===== src/rtl/rr_bin_arbiter.sv =====
// rr_bin_arbiter: round-robin arbiter over req_i, registered binary grant_idx_o with valid_o/ready_i handshake (clk, sync active-low reset_n)
module rr_bin_arbiter #(
  parameter int BIN_W = 5,
  parameter int N_REQ = 32
) (
  input  logic             clk,
  input  logic             reset_n,
  input  logic [N_REQ-1:0] req_i,
  input  logic             ready_i,
  output logic             valid_o,
  output logic [BIN_W-1:0] grant_idx_o
);
  typedef enum logic {IDLE, GRANT} state_t;
  state_t state;
  logic [BIN_W-1:0] ptr, next_ptr, start, win;
  logic [N_REQ-1:0] rot;
  logic [BIN_W:0] off, sum;
  logic hs, hit;
  assign hs = valid_o & ready_i;
  assign next_ptr = grant_idx_o == BIN_W'(N_REQ - 1) ? '0 : grant_idx_o + 1'b1;
  assign start = hs ? next_ptr : ptr;
  assign rot = N_REQ'({req_i, req_i} >> start);
  assign hit = |req_i;
  assign sum = {1'b0, start} + off;
  assign win = BIN_W'(sum >= (BIN_W+1)'(N_REQ) ? sum - (BIN_W+1)'(N_REQ) : sum);
  always_comb begin
    off = '0;
    for (int i = N_REQ - 1; i >= 0; i--)
      if (rot[i]) off = (BIN_W+1)'(i);
  end
  always_ff @(posedge clk) begin
    if (!reset_n) begin
      state       <= IDLE;
      valid_o     <= 1'b0;
      grant_idx_o <= '0;
      ptr         <= '0;
    end else if (state == IDLE) begin
      if (hit) begin
        state       <= GRANT;
        valid_o     <= 1'b1;
        grant_idx_o <= win;
      end
    end else if (ready_i) begin
      ptr     <= next_ptr;
      state   <= hit ? GRANT : IDLE;
      valid_o <= hit;
      if (hit) grant_idx_o <= win;
    end
  end
endmodule


===== config.mk =====
export PLATFORM = ihp-sg13g2
export DESIGN_NAME = rr_bin_arbiter
export DESIGN_NICKNAME = d
export VERILOG_FILES = /design/src/rtl/rr_bin_arbiter.sv
export SDC_FILE = /design/constraint.sdc
export NUM_CORES = 1
export LEC_CHECK = 0
export ABC_AREA = 1
export BUFFER_PORTS_ARGS = -buffer_cell sg13g2_buf_2
export CORE_MARGIN = 20
export CORE_UTILIZATION = 55
export CTS_BUF_LIST = sg13g2_buf_4 sg13g2_buf_8
export CTS_CLUSTER_DIAMETER = 200
export DETAILED_ROUTE_END_ITERATION = 8
export PLACE_DENSITY = 0.72
export SYNTH_ARGS = -nofsm -noshare
export SYNTH_HDL_FRONTEND = slang
export SYNTH_SLANG_ARGS = --single-unit
export TNS_END_PERCENT = 10

===== constraint.sdc =====
create_clock -name clk -period 8.8 [get_ports clk]
set_clock_uncertainty 0.15 [all_clocks]
set_input_delay 1.76 -clock clk [delete_from_list [all_inputs] [get_ports clk]]
set_output_delay 1.76 -clock clk [all_outputs]
set_load 0.02 [all_outputs]

# Yosys cells after proc, flatten, opt, wreduce, memory -nomap -nowiden
# Index checks and enable logic that the tools add are counted.
# totals
regBits	12
output_inout_bits	6
word_cells	60
# classes
n_addsub	3
n_reduce_logical	4
n_bitwise	1
n_eq_ne	2
shift	1
order_cmp	1
n_mux	44
# op_table
op	count
two-way mux 6 bit	31
>> shifter 64 x 5 -> 32 bit	1
two-way mux 5 bit	7
OR reduction 32 bit	1
adder 5 x 6 -> 6 bit	1
greater-or-equal comparator 6 bit, second input constant	1
two-way mux 1 bit	6
adder 5 x 1 -> 5 bit, second input constant	1
equality test 5 bit, second input constant	1
subtractor 5 x 1 -> 5 bit, second input constant	1
AND reduction 2 bit	2
!= test 2 bit, second input constant	1
nonzero test 2 bit	1
AND 1 bit	1

# Depth between registers and ports, before layout
# Gate-level depths: netlist of run 1.
# logic_depth
depth_word	42
mapped_depth	49
ltp_nobuf	47

# Worst setup path before layout of run 1
# Ideal clock, no wire load.
# synth_timing
path_kind	input port to flip-flop
startpoint	in ready_i
endpoint	reg grant_idx_o[4]
t_arrival_ps	4140
t_required_ps	8532
setup_ps	118
n_path_buf	3
cell_stages	48
slack_ps	4392
path_cell_list	nand2_2 inv_4 nand2_1 nand2_2 buf_8 inv_8 buf_16 buf_16 o21ai_1 o21ai_1 nand2_1 nand3_1 nand2_1 nand2_2 nand2_2 nand2_2 nand2_2 nand2_2 [12 not listed] nand2_2 nand2_2 nand2_2 nand2_2 nand2_2 nand2_2 nand2_2 nand2_2 nand2_2 nand2_2 nand2_2 nand4_1 nand3_1 nand3_1 nand2_1 nand2_1 nor2b_2 nor2b_2
# synth_between
elab_chain_cells	41
word_cells_on_any_way	43
# synth_lines
item	line_no	text
start, declared	9	input logic ready_i,
AND 1 bit	19	assign hs = valid_o & ready_i;
two-way mux 5 bit	21	assign start = hs ? next_ptr : ptr;
>> shifter 64 x 5 -> 32 bit	22	assign rot = N_REQ'({req_i, req_i} >> start);
two-way mux 5 bit	29	if (rot[i]) off = (BIN_W+1)'(i);
two-way mux 6 bit (31 in series)	29	
adder 5 x 6 -> 6 bit	24	assign sum = {1'b0, start} + off;
subtractor 5 x 1 -> 5 bit or greater-or-equal comparator 6 bit (tied branches)	25	assign win = BIN_W'(sum >= (BIN_W+1)'(N_REQ) ? sum - (BIN_W+1)'(N_REQ) : sum);
two-way mux 5 bit	25	
two-way mux 5 bit	38, 47	
two-way mux 5 bit	43	end else if (ready_i) begin
two-way mux 5 bit	37	end else if (state == IDLE) begin
end signal, assigned	41	grant_idx_o <= win;
end signal, assigned	47	if (hit) grant_idx_o <= win;
end, declared	11	output logic [BIN_W-1:0] grant_idx_o
# Several ways; a longest one is shown, not always the timed one. The select of a mux whose other input is x is not followed.
# A chain may end at the register's enable or synchronous reset.

# Final worst setup path of run 1
# Ends and elaborated chain as after synthesis.

==> results of run 1 <==
-- critical path: cells and delay by family --
| family | cells | cell delay, ns |
|---|---|---|
| AND/OR/NAND/NOR | 34 | 1.90 |
| multiplexers | 1 | 0.14 |
| buffers and inverters | 6 | 0.74 |
| AO/OA/AOI/OAI | 4 | 0.44 |
-- Yosys cell counts (2+ instances only) --
master    instances  share of area
nand2_1         153           0.18
nor4_1            7          0.012
buf_2             6         0.0087
o21ai_1          63          0.092
a21oi_2           5          0.012
nor2b_2           2         0.0041
dfrbpq_1         12          0.094
buf_4             9          0.021
nand2b_1         16          0.023
and2_1           27          0.039
nand3_1          87           0.13
or2_1             3         0.0044
nor2b_1           3         0.0044
inv_4             3         0.0052
buf_1             3         0.0035
mux2_1            7          0.020
nand2_2          44          0.077
buf_8            13          0.049
a21oi_1          48          0.070
nor2_1           32          0.037
buf_16            4          0.029
inv_1            47          0.041
a21o_1            6          0.012
xnor2_1           6          0.014
nand4_1           4         0.0070
xor2_1            2         0.0047
-- state kept, by name (all words and copies together) (netlist names) --
| signal | flops |
|---|---|
| grant_idx_o | 5 |
| ptr | 5 |
| state | 1 |
| valid_o | 1 |
-- placed cells by master, fill, tap and decap left out --
| cell type | count |
|---|---|
| nand2_1 | 153 |
| nand3_1 | 87 |
| o21ai_1 | 63 |
| a21oi_1 | 48 |
| inv_1 | 47 |
| nand2_2 | 44 |
| buf_1 | 43 |
| buf_2 | 40 |
| nor2_1 | 32 |
| and2_1 | 27 |
| nand2b_1 | 16 |
| dfrbpq_1 | 12 |
| tiehi | 12 |
| mux2_1 | 7 |
| nor4_1 | 7 |
| xnor2_1 | 6 |
| a21o_1 | 6 |
| a21oi_2 | 5 |
| nand4_1 | 4 |
| inv_4 | 3 |
| or2_1 | 3 |
| nor2b_1 | 3 |
| buf_4 | 3 |
| xor2_1 | 2 |
| nor2b_2 | 2 |
| inv_8 | 1 |
| inv_2 | 1 |
| nor2_2 | 1 |
| nor3_1 | 1 |
-- power by group --
part           switching (mW)  internal [mW]
Clock                  0.0109         0.0125
Sequential            0.00415         0.0810
Combinational           0.174         0.0974
-- how the worst max path moves through the flow --
stage	startpoint	endpoint	slack, ns	cells past startpoint
final	ready_i	grant_idx_o[4]$_SDFFE_PN0P_	3.75	45
after global routing	ready_i	grant_idx_o[4]$_SDFFE_PN0P_	3.32	47
after CTS	ready_i	grant_idx_o[4]$_SDFFE_PN0P_	3.77	45
after detailed placement	ready_i	grant_idx_o[4]$_SDFFE_PN0P_	3.60	45
after global placement	ready_i	grant_idx_o[1]$_SDFFE_PN0P_	3.65	42
after floorplan	ready_i	grant_idx_o[4]$_SDFFE_PN0P_	4.39	48
-- area by class of cell --
cell class                      count  area (um2)
Fill cell                         666        4500
Tie cell                           12        87.1
Clock buffer                        3        43.5
Sequential cell                    12         588
Timing Repair Buffer               83         675
Multi-Input combinational cell    517        4620
Inverter                           52         314
-- kinds of logic after synthesis --
kind of cell           Yosys count
AND/OR/NAND/NOR                380
other                            1
XOR/XNOR                         8
multiplexers                     7
flip-flops                      12
buffers and inverters           87
AO/OA/AOI/OAI                  122
-- layer usage --
layer / vias up / part of all wire
Metal4: 0 / 0.044
Metal1: 2134 / -
Metal2: 1838 / 0.54
Metal5: - / 0
Metal3: 126 / 0.42
==> flow_summary.ini, run 1 <==
[die]
core-area_mm2 = 0.0108
rows = 27
nWellTaps = 0
io_pins = 41
die_w_um = 146
start_util = 0.575
fp.dieH_um = 146
die_area_mm2 = 0.0214

[setup_path]
crit_fanout = 8
cpMaxStageDelayCell = buf_1
worstSetupPathType = input pin to flop
critical-path-top-cell-by-count = nand2_2
worstSetupEndpointType = flop
rrSetupSlack_ns = 5.12
max_stage_delay_ns = 0.19
r2r_start = grant_idx_o[0]$_SDFFE_PN0P_
r2r_end = grant_idx_o[4]$_SDFFE_PN0P_
cp_data_arrival_time_ns = 4.96
start_kind = input pin
cp.required_ns = 8.71
rr_worst_depth = 44

[sta]
drv_slew = 0
setup_viol = 0
hold-worst-slack_ns = 0.174
finalSetupTns_ns = 0
fin_crit_ns = 5.05
setup_ws_ns = 3.75
clock.fmax_mhz = 198
fanout_violations = 0
worst_pin_slew_ns = 0.263
hold_viol = 0
slew_headroom = 0.895
rsz0062_at_grt = no
timing.final.crit_share = 0.574

[logic_synthesis]
synth_xor_area_frac = 0.0187
synth_mux_area_frac = 0.0204
ys.flop_type = dfrbpq_1
seq_area_frac_synth = 0.0945
synth_compound_area_frac = 0.186
syn_area_per_cell_um2 = 10.1
synth_comb_area_leader = simple AND/OR/NAND/NOR gates
synth_warnings = 1
synth-simple-area-share = 0.517
syn_inst = 617
syn_area_mm2 = 0.00622
synth.distinct_cells = 31
ys_ff_latch = 12

[grt]
antenna_found_initial = 0
grt_use_metal2 = 0.233
busiest_layer = Metal2
grt.overflow.total = 0
grt_pass1_wl_um = 22700
grt_pass1_vias = 3909
grt_max_degree = 9
grt_usage = 0.0875
gr-usage-metal4 = 0
metal3_usage = 0.130

[power]
p_per_area_mw_per_mm2 = 60.1
p_leak_nw = 305
ir_drop_mv = 1.61
finalPower_uw = 380

[clock_tree]
numCtsBuffers = 3
holdBufCountCts = 0
cts_tree = built
cts_sinks = 12
clk_pin_slew_worst_paths_ns = 0.04
cts_resized = 0
h-tree-depth = 1
clock-root-buffer = buf_4
clock_latency_ns = 0.17
cts_max_path_buffers = 2
cts_setup_buffers = 0

[drt]
post-route-drc-count = 0
post_drt_wl_per_cell_um = 20.2
viasPerCell = 6.04
routed_wl_um = 13700
drt-pass1-iter-count = 4
wl_metal3_um = 5690
wirelength_metal2_um = 7400
vias = 4098
drtIter0Drc = 245
metal4_length_um = 605
ant_nets = 0

[placed_design]
dpl_worst_slack_ns = 3.60
port_buffers = 40
dpl.cell_count = 676
gp_congestion = 0.501
post_dp_cell_area_mm2 = 0.00628
dpl.hpwl_um = 12100

[worst_hold_path]
hold_depth = 2
hold_start = ptr[0]$_SDFFE_PN0P_
min_to = ptr[0]$_SDFFE_PN0P_
hp-class = flop to flop

[finish]
synthToLayoutAreaGrowth_pct = 1.66
design_area_mm2 = 0.00633
final_nets = 716
drive_gt1_frac = 0.147
antenna_cells = 0
fin_cells = 679
fin_util = 0.584

[flow_run]
cap_violations = 0

[status]
outcome = completed
Note: power is estimated with default switching activity, not from simulation.
==> run 2, diff against run 1 <==
clock period = 4.8 ns   (was 8.8 ns; I/O delays follow)
==> flow_summary.ini, run 2 (same netlist as run 1, synthesis figures left out) <==
[die]
core-area_mm2 = 0.0108
start_util = 0.575
die_area_mm2 = 0.0214
io_pins = 41
fp.dieH_um = 146
rows = 27
die_w_um = 146
nWellTaps = 0

[sta]
setup_ws_ns = 0.683
finalSetupTns_ns = 0
setup_viol = 0
clock.fmax_mhz = 243
fin_crit_ns = 4.12
fanout_violations = 0
hold_viol = 0
worst_pin_slew_ns = 0.256
slew_headroom = 0.898
rsz0062_at_grt = no
timing.final.crit_share = 0.858
drv_slew = 0

[worst_hold_path]
hp-class = flop to flop

[placed_design]
dpl.hpwl_um = 12200
gp_congestion = 0.504
dpl_worst_slack_ns = 0.537
port_buffers = 40

[setup_path]
worstSetupEndpointType = flop
worstSetupPathType = input pin to flop
r2r_end = grant_idx_o[4]$_SDFFE_PN0P_
rr_worst_depth = 46
start_kind = input pin
cp_data_arrival_time_ns = 4.03
r2r_start = grant_idx_o[0]$_SDFFE_PN0P_
max_stage_delay_ns = 0.19
crit_fanout = 8
critPathLaunch = ready_i
critical-path-top-cell-by-count = nand2_2
rrSetupSlack_ns = 1.17
critPathCapture = grant_idx_o[4]$_SDFFE_PN0P_
cp.required_ns = 4.71
cpMaxStageDelayCell = buf_1

[finish]
reg_top3 = grant_idx_o: 5 flops, ptr: 5 flops
most-common-layout-cells = 153 x nand2_1, 87 x nand3_1, 63 x o21ai_1
final_nets = 717
fin_util = 0.585
synthToLayoutAreaGrowth_pct = 1.84
fillers = 721
antenna_cells = 0
final_common_cell = nand2_1
drive_gt1_frac = 0.150

[status]
outcome = completed

[grt]
grt_max_degree = 9
grt_usage = 0.0872
grt_pass1_wl_um = 22300
grt_pass1_vias = 3807
antenna_found_initial = 0
grt.overflow.total = 0

[power]
p_per_area_mw_per_mm2 = 110
ir_drop_mv = 5.15
p_leak_nw = 291

[clock_tree]
cts_sinks = 12
cts_max_path_buffers = 2
cts_setup_buffers = 0
h-tree-depth = 1
clock_latency_ns = 0.17
clock-root-buffer = buf_4
holdBufCountCts = 0
clk_pin_slew_worst_paths_ns = 0.04
cts_tree = built
numCtsBuffers = 3
cts_resized = 0

[drt]
vias = 4087
post_drt_wl_per_cell_um = 20.3
drtIter0Drc = 251
ant_nets = 0
post-route-drc-count = 0
viasPerCell = 6.01
drt-pass1-iter-count = 4
routed_wl_um = 13800

[flow_run]
cap_violations = 0
run 2: cell count changes in the layout (fill, tap and decap cells not counted):
| cell | delta |
|---|---|
| buf_2 | +2 |
| buf_1 | -1 |
run 2: area by class of cell:
type / instances / area (um2) / share of cell area
clock buffers: 3 / 43.5 / 0.00687
tie cells: 12 / 87.1 / 0.0137
multi-input cells: 517 / 4620 / 0.729
inverters: 52 / 314 / 0.0495
flip-flops and latches: 12 / 588 / 0.0928
repair buffers: 84 / 686 / 0.108
run 2: per-layer routing:
layer	wire length, um	share of wire	global-route usage	vias up
Metal2	7190	0.52	0.226	1803
Metal4	687	0.050	0.000216	2
Metal3	5910	0.43	0.134	148
Metal1	-	-	-	2134
Metal5	3	0.00022	0	-
run 2: per-stage QoR:
step	power, mW	instance area [um2]	cells	hold slack [ns]
after floorplan	0.579	6300	628	0.139
after global placement	0.636	6290	677	0.159
after detailed placement	0.646	6290	677	0.178
after CTS	0.691	6340	680	0.190
after global routing	0.758	6340	680	0.211
final	0.698	6340	680	0.187
run 2: power by group:
| part | internal, mW | total [mW] | switching (mW) |
|---|---|---|---|
| Combinational | 0.179 | 0.497 | 0.318 |
| Sequential | 0.149 | 0.157 | 0.00813 |
| Clock | 0.0230 | 0.0440 | 0.0207 |
run 2: worst max-delay path, delay by kind of cell:
family | cells | cell delay (ns)
buffers and inverters | 5 | 0.51
AND/OR/NAND/NOR | 44 | 2.59
run 2: worst min-delay path by stage:
stage / start / to / slack (ns) / cells after the start
after floorplan: state$_SDFF_PN0_ / state$_SDFF_PN0_ / 0.14 / 2
after global placement: ptr[0]$_SDFFE_PN0P_ / ptr[0]$_SDFFE_PN0P_ / 0.16 / 2
after detailed placement: ptr[2]$_SDFFE_PN0P_ / ptr[2]$_SDFFE_PN0P_ / 0.18 / 2
after CTS: ptr[2]$_SDFFE_PN0P_ / ptr[2]$_SDFFE_PN0P_ / 0.19 / 2
after global routing: ptr[2]$_SDFFE_PN0P_ / ptr[2]$_SDFFE_PN0P_ / 0.21 / 2
final: ptr[2]$_SDFFE_PN0P_ / ptr[2]$_SDFFE_PN0P_ / 0.19 / 2
==> run 3, diff against run 2 <==
ABC_AREA = 0   (was 1)
PLACE_DENSITY = 0.71   (was 0.72)
==> flow_summary.ini, run 3 <==
[status]
outcome = completed

[placed_design]
dpl.hpwl_um = 15200
gp_congestion = 0.558
post_dp_cell_area_mm2 = 0.00753
port_buffers = 40

[finish]
synthToLayoutAreaGrowth_pct = 4.72
final_common_cell = nand3_1
fillers = 685
final_nets = 604
fin_util = 0.605
drive_gt1_frac = 0.0970
antenna_cells = 0
design_area_mm2 = 0.00758
most-common-layout-cells = 69 x nand3_1, 61 x mux4_1, 49 x buf_1
reg_top3 = grant_idx_o: 5 flops, ptr: 5 flops

[drt]
drt-pass1-iter-count = 5
routed_wl_um = 18000
post-route-drc-count = 0
vias = 4434
drtIter0Drc = 382
post_drt_wl_per_cell_um = 31.8
viasPerCell = 7.82
ant_nets = 0

[logic_synthesis]
synth_top_area_share = 0.321
synth.distinct_cells = 37
seq_area_frac_synth = 0.0813
yosysTopAreaCell = mux4_1
synth_warnings = 1
syn_inst = 503
synth_commonest_cells = 69 x nand3_1, 61 x mux4_1, 40 x nand2_1
ys_ff_latch = 12
yosys-top-cells-area = mux4_1 32%, nand3_1 8.7%, dfrbpq_1 8.1%
ys.flop_type = dfrbpq_1
syn_area_mm2 = 0.00723
synth.most_common_cell = nand3_1
syn_area_per_cell_um2 = 14.4

[sta]
timing.final.crit_share = 0.838
slew_headroom = 0.771
setup_viol = 0
rsz0062_at_grt = no
hold_viol = 0
fanout_violations = 0
finalSetupTns_ns = 0
fin_crit_ns = 4.02
clock.fmax_mhz = 249
worst_pin_slew_ns = 0.573
drv_slew = 0

[grt]
antenna_found_initial = 0
grt.overflow.total = 0
grt_pass1_vias = 4353
grt_max_degree = 9
grt_pass1_wl_um = 28300
grt_usage = 0.0998

[setup_path]
critical-path-top-cell-by-count = nand3_1
worstSetupPathType = input pin to flop
crit_chain = buf_2, nand2_2, mux2_1, buf_8, buf_2, buf_8, mux4_1, a22oi_1, nand3_1, nor3_1, nor2_1, or4_1, a21o_1, nor3_2, a21oi_2, o21ai_1, nand3_1, mux2_1, nand3_1
max_stage_delay_ns = 0.38
cp.required_ns = 4.70
crit_fanout = 8
worstSetupEndpointType = flop
start_kind = input pin
cpMaxStageDelayCell = mux2_1
cp_data_arrival_time_ns = 3.92

[die]
io_pins = 41
start_util = 0.578
fp.dieH_um = 155
die_w_um = 155
die_area_mm2 = 0.0239
core-area_mm2 = 0.0125
nWellTaps = 0
rows = 29

[clock_tree]
clock_latency_ns = 0.17
clock-root-buffer = buf_4
cts_setup_buffers = 0
h-tree-depth = 1
cts_max_path_buffers = 2
cts_resized = 0
clk_pin_slew_worst_paths_ns = 0.04
numCtsBuffers = 3
cts_sinks = 12
cts_tree = built
holdBufCountCts = 0

[power]
p_per_area_mw_per_mm2 = 104
ir_drop_mv = 1.78
finalPower_uw = 791
p_leak_nw = 346

[worst_hold_path]
hp-class = flop to flop

[flow_run]
cap_violations = 0
-- run 3: cell count changes after synthesis, sizes merged, moves of 17 or more --
cell,delta
and2,-17
a22oi,+21
nand2,-156
mux4,+61
o21ai,-47
nand3,-18
nor3,+19
a21oi,-20
-- run 3: final timing paths --
kind	depth (start not counted)	slack, ns	from	endpoint
setup / recovery	19	0.78	ready_i	grant_idx_o[4]$_SDFFE_PN0P_
hold / removal	2	0.17	ptr[1]$_SDFFE_PN0P_	ptr[1]$_SDFFE_PN0P_
setup reg to reg	17	1.37	grant_idx_o[0]$_SDFFE_PN0P_	grant_idx_o[4]$_SDFFE_PN0P_
hold reg to reg	2	0.17	ptr[1]$_SDFFE_PN0P_	ptr[1]$_SDFFE_PN0P_
-- run 3: routing by layer --
layer   GRT usage  vias up  routed length (um)
Metal1          -     2127                   -
Metal2      0.247     2092                8520
Metal3      0.159      213                8240
Metal4    0.00461        2                1280
Metal5          0        -                   4
-- run 3: cells by family after synthesis --
logic type / Yosys count / share of synthesized area
buffers and inverters: 84 / 0.111
xor gates and xnor gates: 11 / 0.0221
other: 1 / 0.00100
and+or+nand+nor: 234 / 0.304
DFF: 12 / 0.0813
AOI/OAI and AO/OA: 86 / 0.125
muxes: 75 / 0.356
-- run 3: area by class of cell --
cell class / instances / area, um2 / area share
Sequential cell: 12 / 588 / 0.0776
Multi-Input combinational cell: 406 / 5840 / 0.771
Inverter: 39 / 212 / 0.0280
Clock buffer: 3 / 43.5 / 0.00575
Timing Repair Buffer: 95 / 807 / 0.107
Tie cell: 12 / 87.1 / 0.0115
-- run 3: worst max-delay path: cells and delay by family --
family,cells,cell delay [ns]
and+or+nand+nor,8,1.10
muxes,3,0.81
AOI/OAI and AO/OA,4,0.49
buffers and inverters,4,0.55
-- run 3: stage by stage --
step | std cells | setup slack (ns) | hold slack (ns)
2_1_floorplan | 514 | 1.42 | 0.133
3_3_place_gp | 564 | 0.738 | 0.157
3_5_place_dp | 564 | 0.662 | 0.157
4_1_cts | 567 | 0.848 | 0.168
5_1_grt | 567 | 0.613 | 0.199
6_report | 567 | 0.779 | 0.169
-- run 3: where the power goes --
| group | switching [mW] | total [mW] | internal (mW) |
|---|---|---|---|
| clock network | 0.0202 | 0.0435 | 0.0230 |
| registers | 0.00872 | 0.156 | 0.147 |
| logic | 0.309 | 0.592 | 0.282 |
